## config.mk

```make
export PLATFORM = ihp-sg13g2
export DESIGN_NAME = arbitro_vc_fc
export DESIGN_NICKNAME = d
export VERILOG_FILES = /design/src/rtl/arbitro_vc_fc_pkg.sv /design/src/rtl/arbitro_vc_sel.sv /design/src/rtl/arbitro_vc_fc.sv
export SDC_FILE = /design/constraint.sdc
export NUM_CORES = 1
export LEC_CHECK = 0
export BUFFER_PORTS_ARGS = -buffer_cell sg13g2_buf_1
export CAP_MARGIN = 15
export CELL_PAD_IN_SITES_DETAIL_PLACEMENT = 1
export CELL_PAD_IN_SITES_GLOBAL_PLACEMENT = 2
export CORE_UTILIZATION = 35
export CTS_BUF_LIST = sg13g2_buf_16
export DETAILED_ROUTE_END_ITERATION = 10
export PLACE_DENSITY_LB_ADDON = 0.25
export SYNTH_ARGS = -nofsm -noshare
export SYNTH_HDL_FRONTEND = slang
export SYNTH_SLANG_ARGS = --single-unit
```

## constraint.sdc

```tcl
create_clock -name clk -period 3.19 [get_ports clk]
set_clock_uncertainty 0.2 [all_clocks]
set_input_delay 0.1595 -clock clk [delete_from_list [all_inputs] [get_ports clk]]
set_output_delay 0.1595 -clock clk [all_outputs]
set_load 0.02 [all_outputs]
```

## src/rtl/arbitro_vc_fc_pkg.sv

```systemverilog
// rtl/arbitro_vc_fc_pkg.sv - shared state encodings and default widths for the VC flow-control arbiter
package arbitro_vc_fc_pkg;

    typedef enum logic [1:0] {
        ST_RESET  = 2'd0,
        ST_INIT   = 2'd1,
        ST_IDLE   = 2'd2,
        ST_ACTIVE = 2'd3
    } state_t;

    localparam int BITNUMBER_DEF = 6;
    localparam int DEST_BIT_DEF  = 4;
    localparam int FILL_W_DEF    = 4;
    localparam int CNT_W_DEF     = 8;

endpackage

```

## src/rtl/arbitro_vc_sel.sv

```systemverilog
// rtl/arbitro_vc_sel.sv - combinational VC0-priority select with destination almost-full blocking
//
// Ports:
//   active                 arbitration enabled (FSM in ACTIVE)
//   vc0_empty, vc1_empty   VC FIFO empty flags
//   vc0_data, vc1_data     VC head words
//   d0_fill, d1_fill       destination occupancy
//   d0_inflight, d1_inflight  registered push already headed to each destination
//   umbral_d               destination almost-full threshold
//   pop_vc0, pop_vc1       at most one asserted per cycle
//   sel_data, sel_dest     word and destination of the granted VC
module arbitro_vc_sel
    import arbitro_vc_fc_pkg::*;
#(
    parameter int BITNUMBER = BITNUMBER_DEF,
    parameter int DEST_BIT  = DEST_BIT_DEF,
    parameter int FILL_W    = FILL_W_DEF
) (
    input  logic                 active,
    input  logic                 vc0_empty,
    input  logic                 vc1_empty,
    input  logic [BITNUMBER-1:0] vc0_data,
    input  logic [BITNUMBER-1:0] vc1_data,
    input  logic [FILL_W-1:0]    d0_fill,
    input  logic [FILL_W-1:0]    d1_fill,
    input  logic                 d0_inflight,
    input  logic                 d1_inflight,
    input  logic [FILL_W-1:0]    umbral_d,
    output logic                 pop_vc0,
    output logic                 pop_vc1,
    output logic [BITNUMBER-1:0] sel_data,
    output logic                 sel_dest
);

    // One extra bit so fill + in-flight word cannot overflow before the compare.
    logic [FILL_W:0] occ_d0;
    logic [FILL_W:0] occ_d1;
    logic            blocked_d0;
    logic            blocked_d1;
    logic            dest0;
    logic            dest1;
    logic            blocked_vc0;
    logic            blocked_vc1;

    always_comb begin
        occ_d0      = {1'b0, d0_fill} + {{FILL_W{1'b0}}, d0_inflight};
        occ_d1      = {1'b0, d1_fill} + {{FILL_W{1'b0}}, d1_inflight};
        blocked_d0  = occ_d0 >= {1'b0, umbral_d};
        blocked_d1  = occ_d1 >= {1'b0, umbral_d};
        dest0       = vc0_data[DEST_BIT];
        dest1       = vc1_data[DEST_BIT];
        blocked_vc0 = dest0 ? blocked_d1 : blocked_d0;
        blocked_vc1 = dest1 ? blocked_d1 : blocked_d0;

        // VC0 wins whenever it can move; a stuck VC0 head leaves VC1 free to go.
        pop_vc0  = active && !vc0_empty && !blocked_vc0;
        pop_vc1  = active && !vc1_empty && !blocked_vc1 && !pop_vc0;
        sel_data = pop_vc1 ? vc1_data : vc0_data;
        sel_dest = pop_vc1 ? dest1 : dest0;
    end

endmodule

```

## src/rtl/arbitro_vc_fc.sv

```systemverilog
// rtl/arbitro_vc_fc.sv - flow-control FSM and arbiter draining VC0/VC1 into D0/D1
//
// Ports:
//   clk, reset                  clock, synchronous active-high reset
//   init                        threshold load request (forces INIT)
//   Umbral_VC_in, Umbral_D_in   thresholds captured while in INIT
//   VC0_/VC1_empty,_fill,_data  VC FIFO status and head word
//   D0_fill, D1_fill            destination occupancy
//   pop_VC0, pop_VC1            combinational pops
//   push_D0, push_D1, data_out  registered write to the destinations
//   VC_pause                    registered upstream pause
//   state                       FSM state (RESET/INIT/IDLE/ACTIVE)
//   cnt_D0, cnt_D1              wrapping transfer counters
module arbitro_vc_fc
    import arbitro_vc_fc_pkg::*;
#(
    parameter int BITNUMBER = BITNUMBER_DEF,
    parameter int DEST_BIT  = DEST_BIT_DEF,
    parameter int FILL_W    = FILL_W_DEF,
    parameter int CNT_W     = CNT_W_DEF
) (
    input  logic                 clk,
    input  logic                 reset,
    input  logic                 init,
    input  logic [FILL_W-1:0]    Umbral_VC_in,
    input  logic [FILL_W-1:0]    Umbral_D_in,
    input  logic                 VC0_empty,
    input  logic                 VC1_empty,
    input  logic [FILL_W-1:0]    VC0_fill,
    input  logic [FILL_W-1:0]    VC1_fill,
    input  logic [BITNUMBER-1:0] VC0_data,
    input  logic [BITNUMBER-1:0] VC1_data,
    input  logic [FILL_W-1:0]    D0_fill,
    input  logic [FILL_W-1:0]    D1_fill,
    output logic                 pop_VC0,
    output logic                 pop_VC1,
    output logic                 push_D0,
    output logic                 push_D1,
    output logic [BITNUMBER-1:0] data_out,
    output logic                 VC_pause,
    output logic [1:0]           state,
    output logic [CNT_W-1:0]     cnt_D0,
    output logic [CNT_W-1:0]     cnt_D1
);

    state_t                st;
    logic [FILL_W-1:0]     umbral_vc;
    logic [FILL_W-1:0]     umbral_d;
    logic [BITNUMBER-1:0]  sel_data;
    logic                  sel_dest;
    logic                  pop_any;

    assign state   = st;
    assign pop_any = pop_VC0 || pop_VC1;

    arbitro_vc_sel #(
        .BITNUMBER (BITNUMBER),
        .DEST_BIT  (DEST_BIT),
        .FILL_W    (FILL_W)
    ) u_sel (
        .active      (st == ST_ACTIVE),
        .vc0_empty   (VC0_empty),
        .vc1_empty   (VC1_empty),
        .vc0_data    (VC0_data),
        .vc1_data    (VC1_data),
        .d0_fill     (D0_fill),
        .d1_fill     (D1_fill),
        .d0_inflight (push_D0),
        .d1_inflight (push_D1),
        .umbral_d    (umbral_d),
        .pop_vc0     (pop_VC0),
        .pop_vc1     (pop_VC1),
        .sel_data    (sel_data),
        .sel_dest    (sel_dest)
    );

    always_ff @(posedge clk) begin
        if (reset) begin
            st        <= ST_RESET;
            push_D0   <= 1'b0;
            push_D1   <= 1'b0;
            data_out  <= '0;
            VC_pause  <= 1'b0;
            cnt_D0    <= '0;
            cnt_D1    <= '0;
            umbral_vc <= '0;
            umbral_d  <= '0;
        end else begin
            // A pop granted this cycle always lands next cycle, even if init
            // pulls the FSM back to INIT.
            push_D0 <= pop_any && !sel_dest;
            push_D1 <= pop_any && sel_dest;
            if (pop_any) begin
                data_out <= sel_data;
            end

            if (push_D0) begin
                cnt_D0 <= cnt_D0 + CNT_W'(1);
            end
            if (push_D1) begin
                cnt_D1 <= cnt_D1 + CNT_W'(1);
            end

            VC_pause <= (st != ST_RESET) &&
                        ((VC0_fill >= umbral_vc) || (VC1_fill >= umbral_vc));

            if (st == ST_INIT) begin
                umbral_vc <= Umbral_VC_in;
                umbral_d  <= Umbral_D_in;
            end

            if (init) begin
                st <= ST_INIT;
            end else begin
                case (st)
                    ST_RESET:  st <= ST_INIT;
                    ST_INIT:   st <= ST_IDLE;
                    ST_IDLE:   if (!VC0_empty || !VC1_empty) st <= ST_ACTIVE;
                    ST_ACTIVE: if (VC0_empty && VC1_empty && !pop_any) st <= ST_IDLE;
                    default:   st <= ST_RESET;
                endcase
            end
        end
    end

endmodule

```

==> qor.txt, run 1 <==
final instance area: 5090 µm²
worst IR drop on VDD: 0.00271 V
post-synthesis mux area share: 0%
Final TNS setup: 0 ns
Slew HR: 84.0%
# nets final: 412
antenna diode count: 0
Die X: 136 µm
Crit. Startpoint: umbral_d[1]
Critical Path AT: 1.94 ns
initial antenna violation count: 0
synthesized cell area: 3600 µm²
post-synthesis xor/xnor area fraction: 6.86%
CP max-delay cell: dlygate4sd3_1
largest net degree at the start of global routing: 9
global-route wire length before repair: 13200 µm
# Post-CTS Setup Buffers: 0
Warnings, synthesis: 1
total wire length: 8100 µm
post-layout min period: 2.10 ns
Die Y: 136 µm
Placed Instances: 340
# DRC: 0
crit share post-route: 65.9%
Clock Sinks: 35
placer congestion estimate: 0.498
Post-DRT Antenna Nets: 0
htree depth: 3
Final Max Tran Viols: 0
# IOs: 70
post-synthesis sequential area ratio: 47.7%
gr ovfl total: 0
compound-cell area share of the yosys netlist: 16.1%
status: complete, no violations
Max Clock Freq: 0.476 GHz
Area growth syn-to-layout: 41.6%
max-fanout violation count: 0
clock transition at the registers of the reported paths: 0.02 ns
flip-flop and latch count after synthesis: 35
vias in the first global route: 2150
Pwr Density: 247 nW/µm²
Synth Instances: 237
maxcap violations: 0
Core ar.: 9910 µm²
DR vias/cell: 5.14
worst-skew pair later-pin latency: 0.16 ns
hold_sp: VC0_fill[3]
cell family with most CP delay: simple AND/OR/NAND/NOR gates
Setup Viol. Count Final: 0
CTS max path bufs: 2
WP buf/inv: 1
Iteration-0 DRC Markers: 78
Rows: 26
# resized after CTS: 0
Final Hold Viols: 0
cells along the critical path: nand2b_1, nand4_1, nand4_1, a221oi_1, nor4_2, o21ai_1, a221oi_1, dlygate4sd3_1
critical path peak fanout: 8
CP Capture Type: register
TritonCTS clock tree: built
layout cell share with drive strength beyond 1: 3.74%
Port Buf Inserts: 69
CP max stage delay: 0.42 ns
worst slew pin tran: 0.400 ns
Leakage Power: 0.291 µW
DP HPWL: 6290 µm
critical path class: reg -> reg
Starting Density: 36.3%
placed cell areas: 4330 µm²
main combinational cell family by area after synthesis: simple AND/OR/NAND/NOR gates
CTS root buf: buf_16
number of buffers created by CTS: 9
DIE AREA: 18600 µm²
unrepaired setup endpoints after global routing: false
CP required: 3.03 ns
WL/cell: 21.6 µm
simple-gate share of the synthesized area: 23.4%
non-filler cells, final: 374
crit start category: register
Yosys cell types: 23
worst hold slack: 0.0300 ns
worst hold path class: in -> reg
worst r2r src: umbral_d[1]
drt first pass iters: 4
GRT Overall Usage: 6.32%
Tapcells: 0
routed vias: 1923
synthesized area per cell: 15.2 µm²
==> cell usage in the layout, fill, tap and decap left out <==
| master | instances |
|---|---|
| xor2_1 | 9 |
| nand3b_1 | 2 |
| a221oi_1 | 13 |
| nor4_2 | 3 |
| o21ai_1 | 13 |
| nand3_1 | 7 |
| or4_2 | 2 |
| nand2_1 | 26 |
| a21oi_1 | 25 |
| inv_1 | 30 |
| nand2b_1 | 10 |
| nand4_1 | 5 |
| a21o_1 | 1 |
| nor3_1 | 3 |
| buf_16 | 9 |
| dlygate4sd3_1 | 20 |
| tiehi | 35 |
| nor2b_1 | 6 |
| and2_1 | 4 |
| nor2_1 | 28 |
| dfrbpq_1 | 35 |
| xnor2_1 | 8 |
| buf_1 | 77 |
| a22oi_1 | 3 |
==> final cells by class <==
type | count | area [µm²]
clock inverters | 5 | 27.2
flip-flops and latches | 35 | 1710
repair buffers | 97 | 885
fillers | 706 | 4810
multi-input cells | 168 | 1670
tie cells | 35 | 254
clock buffers | 9 | 408
inverters | 25 | 136
==> report_power, final <==
group | internal (µW) | switching, µW
Clock | 414 | 157
Combinational | 33.7 | 40.3
Sequential | 606 | 5.76
==> flip-flops by register name (all words and copies together), names as in the netlist <==
name,cells
push_D1,1
umbral_d,4
cnt_D1,8
umbral_vc,4
data_out,6
state,2
cnt_D0,8
VC_pause,1
push_D0,1
==> stage by stage <==
step / setup slack, ns / util (%) / total power [µW]
floorplan: 1.52 / - / 652
global placement: 1.50 / 43.7 / 677
detailed placement: 1.46 / 43.7 / 678
CTS: 1.11 / 51.4 / 1270
global route: 0.910 / 51.4 / 1300
finish: 1.09 / 51.4 / 1260
==> worst reg2reg max path, stage by stage, from the launching register on <==
cell           delay [ns]
dfrbpq_1             0.24
nand2b_1             0.11
nand4_1              0.16
nand4_1              0.09
a221oi_1             0.15
nor4_2               0.34
o21ai_1              0.12
a221oi_1             0.16
dlygate4sd3_1        0.42
==> per-layer routing <==
layer / track usage [%] / routed length, µm / vias up
Metal5: 0 / 0 / -
Metal4: 0 / 9 / 0
Metal3: 9.85 / 3410 / 2
Metal2: 16.2 / 4670 / 850
Metal1: - / - / 1071
==> kinds of logic (layout without fill, tap and decap cells) <==
kind of cell              count (synthesis)  count (layout)
and+or+nand+nor                          96              96
buffers and inverters                    33             136
DFF                                      35              35
xor gates and xnor gates                 17              17
AOI/OAI and AO/OA                        55              55
other                                     1              35
==> synthesized netlist by cell type <==
master / n / share of area [%]
or4_2: 2 / 0.91
nor2_1: 28 / 5.6
xor2_1: 9 / 3.6
nand2b_1: 10 / 2.5
a21o_1: 1 / 0.35
inv_1: 25 / 3.8
a21oi_1: 25 / 6.3
nand3b_1: 2 / 0.71
and2_1: 4 / 1.0
xnor2_1: 8 / 3.2
nor2b_1: 6 / 1.5
nor4_2: 3 / 1.8
a221oi_1: 13 / 5.2
tiehi: 1 / 0.20
buf_4: 2 / 0.81
o21ai_1: 13 / 3.3
dfrbpq_1: 35 / 48
a22oi_1: 3 / 0.90
nor3_1: 3 / 0.76
nand3_1: 7 / 1.8
nand2_1: 26 / 5.2
nand4_1: 5 / 1.5
buf_1: 6 / 1.2
==> worst paths after layout <==
kind,to,slack (ns),cells past startpoint
min,VC_pause,0.03,3
min reg2reg,VC_pause,0.09,1
max reg2reg,data_out[5],1.09,8
max,data_out[5],1.09,8
==> what timing repair did <==
action / in CTS / in global routing
hold endpoints to repair: 16 / 0
endpoints found under the setup margin: 0 / 0
hold buffers: 20 / 0
Power figures use the tool's default switching activity.
==> run 2, diff against run 1 <==
--- a/config.mk
+++ b/config.mk
@@ -9,7 +9,7 @@
 export CAP_MARGIN = 15
 export CELL_PAD_IN_SITES_DETAIL_PLACEMENT = 1
 export CELL_PAD_IN_SITES_GLOBAL_PLACEMENT = 2
-export CORE_UTILIZATION = 35
+export CORE_UTILIZATION = 29
 export CTS_BUF_LIST = sg13g2_buf_16
 export DETAILED_ROUTE_END_ITERATION = 10
 export PLACE_DENSITY_LB_ADDON = 0.25
==> constraint.sdc (replaced) <==
create_clock -name clk -period 1.75 [get_ports clk]
set_clock_uncertainty 0.2 [all_clocks]
set_input_delay 0.0875 -clock clk [delete_from_list [all_inputs] [get_ports clk]]
set_output_delay 0.0875 -clock clk [all_outputs]
set_load 0.02 [all_outputs]
==> qor.txt, run 2 (synthesis results as in run 1) <==
CTS max path bufs: 2 (unchanged)
post-layout utilization of the core: 43.5% (-7.9 points)
maxcap violations: 0 (unchanged)
Max Clock Freq: 0.614 GHz (+29%)
Port Buf Inserts: 69 (unchanged)
crit start category: register
worst-skew pair later-pin latency: 0.16 ns (about the same)
Final Hold Viols: 0 (unchanged)
CP max stage delay: 0.24 ns (-0.18 ns)
critical path class: reg -> reg
leading cell type in the layout, fill and taps excluded: buf_1
TritonCTS clock tree: built
Post-DRT Antenna Nets: 0 (unchanged)
Iteration-0 DRC Markers: 61 (-22%)
CP required: 1.58 ns (-1.45 ns)
Rows: 29 (+12%)
Pwr Density: 439 nW/µm² (+78%)
Critical Path AT: 1.46 ns (-0.48 ns)
critical path peak fanout: 7 (-1)
post-layout min period: 1.63 ns (-0.474 ns)
WL/cell: 22.1 µm (+2.0%)
worst hold slack: 0.0350 ns (+0.00496 ns)
DR vias/cell: 5.05 (-1.8%)
max-fanout violation count: 0 (unchanged)
Die Y: 146 µm (+7.3%)
number of buffers created by CTS: 9 (unchanged)
GRT Overall Usage: 5.76% (-0.56 points)
Setup Viol. Count Final: 0 (unchanged)
Tapcells: 0 (unchanged)
CTS root buf: buf_16
largest net degree at the start of global routing: 9 (unchanged)
cells along the critical path: nor2b_2, nand2_2, a21oi_1, a221oi_1, buf_2, buf_1, or4_2, a221oi_1, a221oi_1
antenna diode count: 0 (unchanged)
commonest cells after routing, fill and taps aside: buf_1, tiehi, dfrbpq_1
crit share post-route: 93.1% (+27 points)
# DRC: 0 (unchanged)
layout cell share with drive strength beyond 1: 6.85% (+3.1 points)
status: complete, no violations
htree depth: 3 (unchanged)
worst slew pin tran: 0.364 ns (-0.0363 ns)
Area growth syn-to-layout: 47.0%
routed vias: 1990 (+3.5%)
worst hold path class: in -> reg
placer congestion estimate: 0.497 (-0.24%)
drt first pass iters: 4 (unchanged)
DP HPWL: 6740 µm (+7.2%)
CP dominant cell by count: a221oi_1
Top Registers: cnt_D0: 8 flops, cnt_D1: 8 flops, data_out: 6 flops
Starting Density: 29.6% (-6.7 points)
Die X: 146 µm (+7.3%)
Clock Sinks: 35 (unchanged)
total wire length: 8700 µm (+7.5%)
gr ovfl total: 0 (unchanged)
final instance area: 5290 µm² (+3.8%)
CP max-delay cell: or4_2
# nets final: 432 (+4.9%)
global-route wire length before repair: 13700 µm (+4.0%)
Core ar.: 12200 µm² (+23%)
DIE AREA: 21400 µm² (+15%)
placed cell areas: 4370 µm² (+0.88%)
clock transition at the registers of the reported paths: 0.02 ns (about the same)
Final Max Tran Viols: 0 (unchanged)
vias in the first global route: 2112 (-1.8%)
worst IR drop on VDD: 0.00848 V (+210%)
CP Capture Type: register
initial antenna violation count: 0 (unchanged)
worst reg-to-reg setup slack: 0.12 ns (-0.97 ns)
# IOs: 70 (unchanged)
Final TNS setup: 0 ns (unchanged)
Slew HR: 85.5% (+1.4 points)
Leakage Power: 0.418 µW (+43%)
==> run 2: cell count changes in the layout (fill, tap and decap cells not counted), sizes merged <==
| cell | before | now |
|---|---|---|
| buf | 86 | 104 |
| dlygate4sd3 | 20 | 22 |
==> run 2: cell type report <==
class | count | area (µm²)
timing repair buffer | 117 | 1060
inverter | 25 | 136
fill | 893 | 6870
clock inverter | 5 | 27.2
multi-input combinational | 168 | 1680
sequential | 35 | 1720
clock buffer | 9 | 408
tie | 35 | 254
==> run 2: routing by layer <==
layer   routed length (µm)  vias up  GRT usage [%]  share of wire [%]
Metal5                   0        -              0                  0
Metal4                   7        0              0              0.080
Metal3                3670        4           8.54                 42
Metal2                5030      874           15.4                 58
Metal1                   -     1112              -                  -
==> run 2: worst paths after layout <==
path / cells after the start / end / from
max reg2reg: 9 / data_out[0] / umbral_d[1]
min reg2reg: 1 / VC_pause / umbral_vc[3]
min: 4 / push_D0 / VC0_data[4]
max: 9 / data_out[0] / umbral_d[1]
==> run 2: what timing repair did <==
item,4_1_cts,5_1_grt
endpoints found under the setup margin,2,7
hold buffers,22,0
endpoints found under the hold margin,18,0
pin swaps,3,10
resized for setup,3,9
setup buffers,3,11
==> run 2: critical path: cells and delay by family, from the launching register on <==
family | cells | cell delay [ns]
buf+inv | 2 | 0.19
flops | 1 | 0.21
simple gates | 3 | 0.45
compound gates | 4 | 0.44
==> run 2: power breakdown <==
part           internal, µW  switching, µW
combinational          75.8           79.4
clock                   754            294
sequential             1110           10.7
total                  1940            384
==> run 2: through the flow <==
| step | cells | power [µW] | setup slack, ns |
|---|---|---|---|
| floorplan | 271 | 1190 | 0.132 |
| global placement | 345 | 1240 | 0.141 |
| detailed placement | 345 | 1240 | 0.0413 |
| CTS | 384 | 2340 | 0.00389 |
| global route | 394 | 2400 | -0.00283 |
| finish | 394 | 2320 | 0.121 |
==> run 3, diff against run 2 <==
--- a/config.mk
+++ b/config.mk
@@ -10,9 +10,9 @@
 export CELL_PAD_IN_SITES_DETAIL_PLACEMENT = 1
 export CELL_PAD_IN_SITES_GLOBAL_PLACEMENT = 2
 export CORE_UTILIZATION = 29
-export CTS_BUF_LIST = sg13g2_buf_16
 export DETAILED_ROUTE_END_ITERATION = 10
 export PLACE_DENSITY_LB_ADDON = 0.25
+export SLEW_MARGIN = 20
 export SYNTH_ARGS = -nofsm -noshare
 export SYNTH_HDL_FRONTEND = slang
 export SYNTH_SLANG_ARGS = --single-unit
==> qor.txt, run 3 (synthesis results as in run 1) <==
commonest cells after routing, fill and taps aside: buf_1, tiehi, dfrbpq_1
Critical Path AT: 1.38 ns (-0.08 ns)
Die Y: 146 µm (unchanged)
DR vias/cell: 5.03 (-0.41%)
Post-DRT Antenna Nets: 0 (unchanged)
GRT Overall Usage: 5.80% (+0.037 points)
CP dominant cell by count: nor2_2
placer congestion estimate: 0.497 (unchanged)
Setup Viol. Count Final: 0 (unchanged)
crit share post-route: 95.1% (+2.0 points)
# DRC: 0 (unchanged)
status: complete, no violations
vias in the first global route: 2122 (+0.47%)
Final Max Tran Viols: 0 (unchanged)
worst hold path class: in -> reg
worst slew pin tran: 0.360 ns (-0.00441 ns)
critical path class: reg -> out
Clock Sinks: 35 (unchanged)
worst hold slack: 0.0431 ns (+0.00815 ns)
layout cell share with drive strength beyond 1: 7.04% (+0.18 points)
number of buffers created by CTS: 9 (unchanged)
Die X: 146 µm (unchanged)
Slew HR: 85.7% (+0.18 points)
routed vias: 2002 (+0.60%)
Max Clock Freq: 0.601 GHz (-2.1%)
crit start category: register
global-route wire length before repair: 13800 µm (+0.89%)
cells along the critical path: nand2b_1, nand4_1, a21oi_1, a221oi_1, buf_2, nor4_2, buf_4, nor2_2, nor2_2, buf_8
CTS root buf: buf_4
maxcap violations: 0 (unchanged)
unrepaired setup endpoints after global routing: true
CP max stage delay: 0.22 ns (-0.02 ns)
Top Registers: cnt_D0: 8 flops, cnt_D1: 8 flops, data_out: 6 flops
max-fanout violation count: 0 (unchanged)
critical path peak fanout: 7 (unchanged)
CP Capture Type: output pin
clock transition at the registers of the reported paths: 0.04 ns (+0.02 ns)
antenna diode count: 0 (unchanged)
drt first pass iters: 4 (unchanged)
htree depth: 3 (unchanged)
Tapcells: 0 (unchanged)
non-filler cells, final: 398 (+1.0%)
initial antenna violation count: 0 (unchanged)
Rows: 29 (unchanged)
final instance area: 5120 µm² (-3.2%)
Iteration-0 DRC Markers: 94 (+54%)
total wire length: 8780 µm (+0.87%)
TritonCTS clock tree: built
WL/cell: 22.1 µm (-0.14%)
WP buf/inv: 3 (+1)
Pwr Density: 327 nW/µm² (-25%)
worst reg-to-reg setup slack: 0.13 ns (about the same)
Placed Instances: 345 (unchanged)
WL Metal2: 4940 µm (-1.8%)
CP max-delay cell: dfrbpq_2
Starting Density: 29.6% (unchanged)
# IOs: 70 (unchanged)
Area growth syn-to-layout: 42.3%
CTS max path bufs: 2 (unchanged)
post-layout min period: 1.66 ns (+0.0353 ns)
Leakage Power: 0.421 µW (+0.86%)
Port Buf Inserts: 69 (unchanged)
Core ar.: 12200 µm² (unchanged)
DR WL Metal4: 81 µm (+1100%)
# nets final: 436 (+0.93%)
post-layout utilization of the core: 42.1% (-1.4 points)
largest net degree at the start of global routing: 9 (unchanged)
worst-skew pair later-pin latency: 0.22 ns (+0.06 ns)
worst IR drop on VDD: 0.00482 V (-43%)
DIE AREA: 21400 µm² (unchanged)
CP required: 1.46 ns (-0.12 ns)
gr ovfl total: 0 (unchanged)
Final Hold Viols: 0 (unchanged)
DP HPWL: 6740 µm (unchanged)
DR WL Metal3: 3760 µm (+2.5%)
cell family with most CP delay: simple AND/OR/NAND/NOR gates
placed cell areas: 4370 µm² (unchanged)
leading cell type in the layout, fill and taps excluded: buf_1
run 3: area by class of cell:
type	instances	area (µm²)
clock buffer	9	131
sequential	35	1720
tie	35	254
fill	907	7030
inverter	25	136
multi-input combinational	168	1690
timing repair buffer	121	1160
clock inverter	5	27.2
run 3: path summary, 6_finish.rpt:
kind,end,start,cells after the start
worst max register to register,data_out[0],umbral_d[1],9
worst min register to register,VC_pause,umbral_vc[3],1
worst min-delay path,VC_pause,VC1_fill[1],5
worst max-delay path,pop_VC1,umbral_d[1],10
run 3: power breakdown:
group	total (µW)	internal, µW	switching (µW)
clock	399	197	201
combinational	165	84.1	80.7
sequential	1110	1100	10.7
total	1670	1380	293
run 3: timing repair:
action,in CTS,in global routing
setup buffers,4,10
endpoints found under the setup margin,2,7
hold buffers,27,0
gates resized for setup,6,9
pin swaps,2,11
endpoints found under the hold margin,19,0
run 3: worst min-delay path, cell delays in order:
cell      delay [ns]
buf_1           0.06
nor2b_1         0.06
a221oi_1        0.04
a21oi_1         0.08
a221oi_1        0.10
run 3: metrics by stage:
step	worst slack [ns]	TNS, ns	power (µW)
floorplan	0.132	0	1190
global placement	0.141	0	1240
detailed placement	0.0413	0	1240
CTS	0.00406	0	1690
global route	-0.0570	-0.0915	1750
finish	0.0862	0	1670
run 3: layer usage:
layer   GRT usage (%)  share of wire (%)
Metal2           14.9                 56
Metal3           9.00                 43
Metal4              0               0.92
Metal5              0                  0
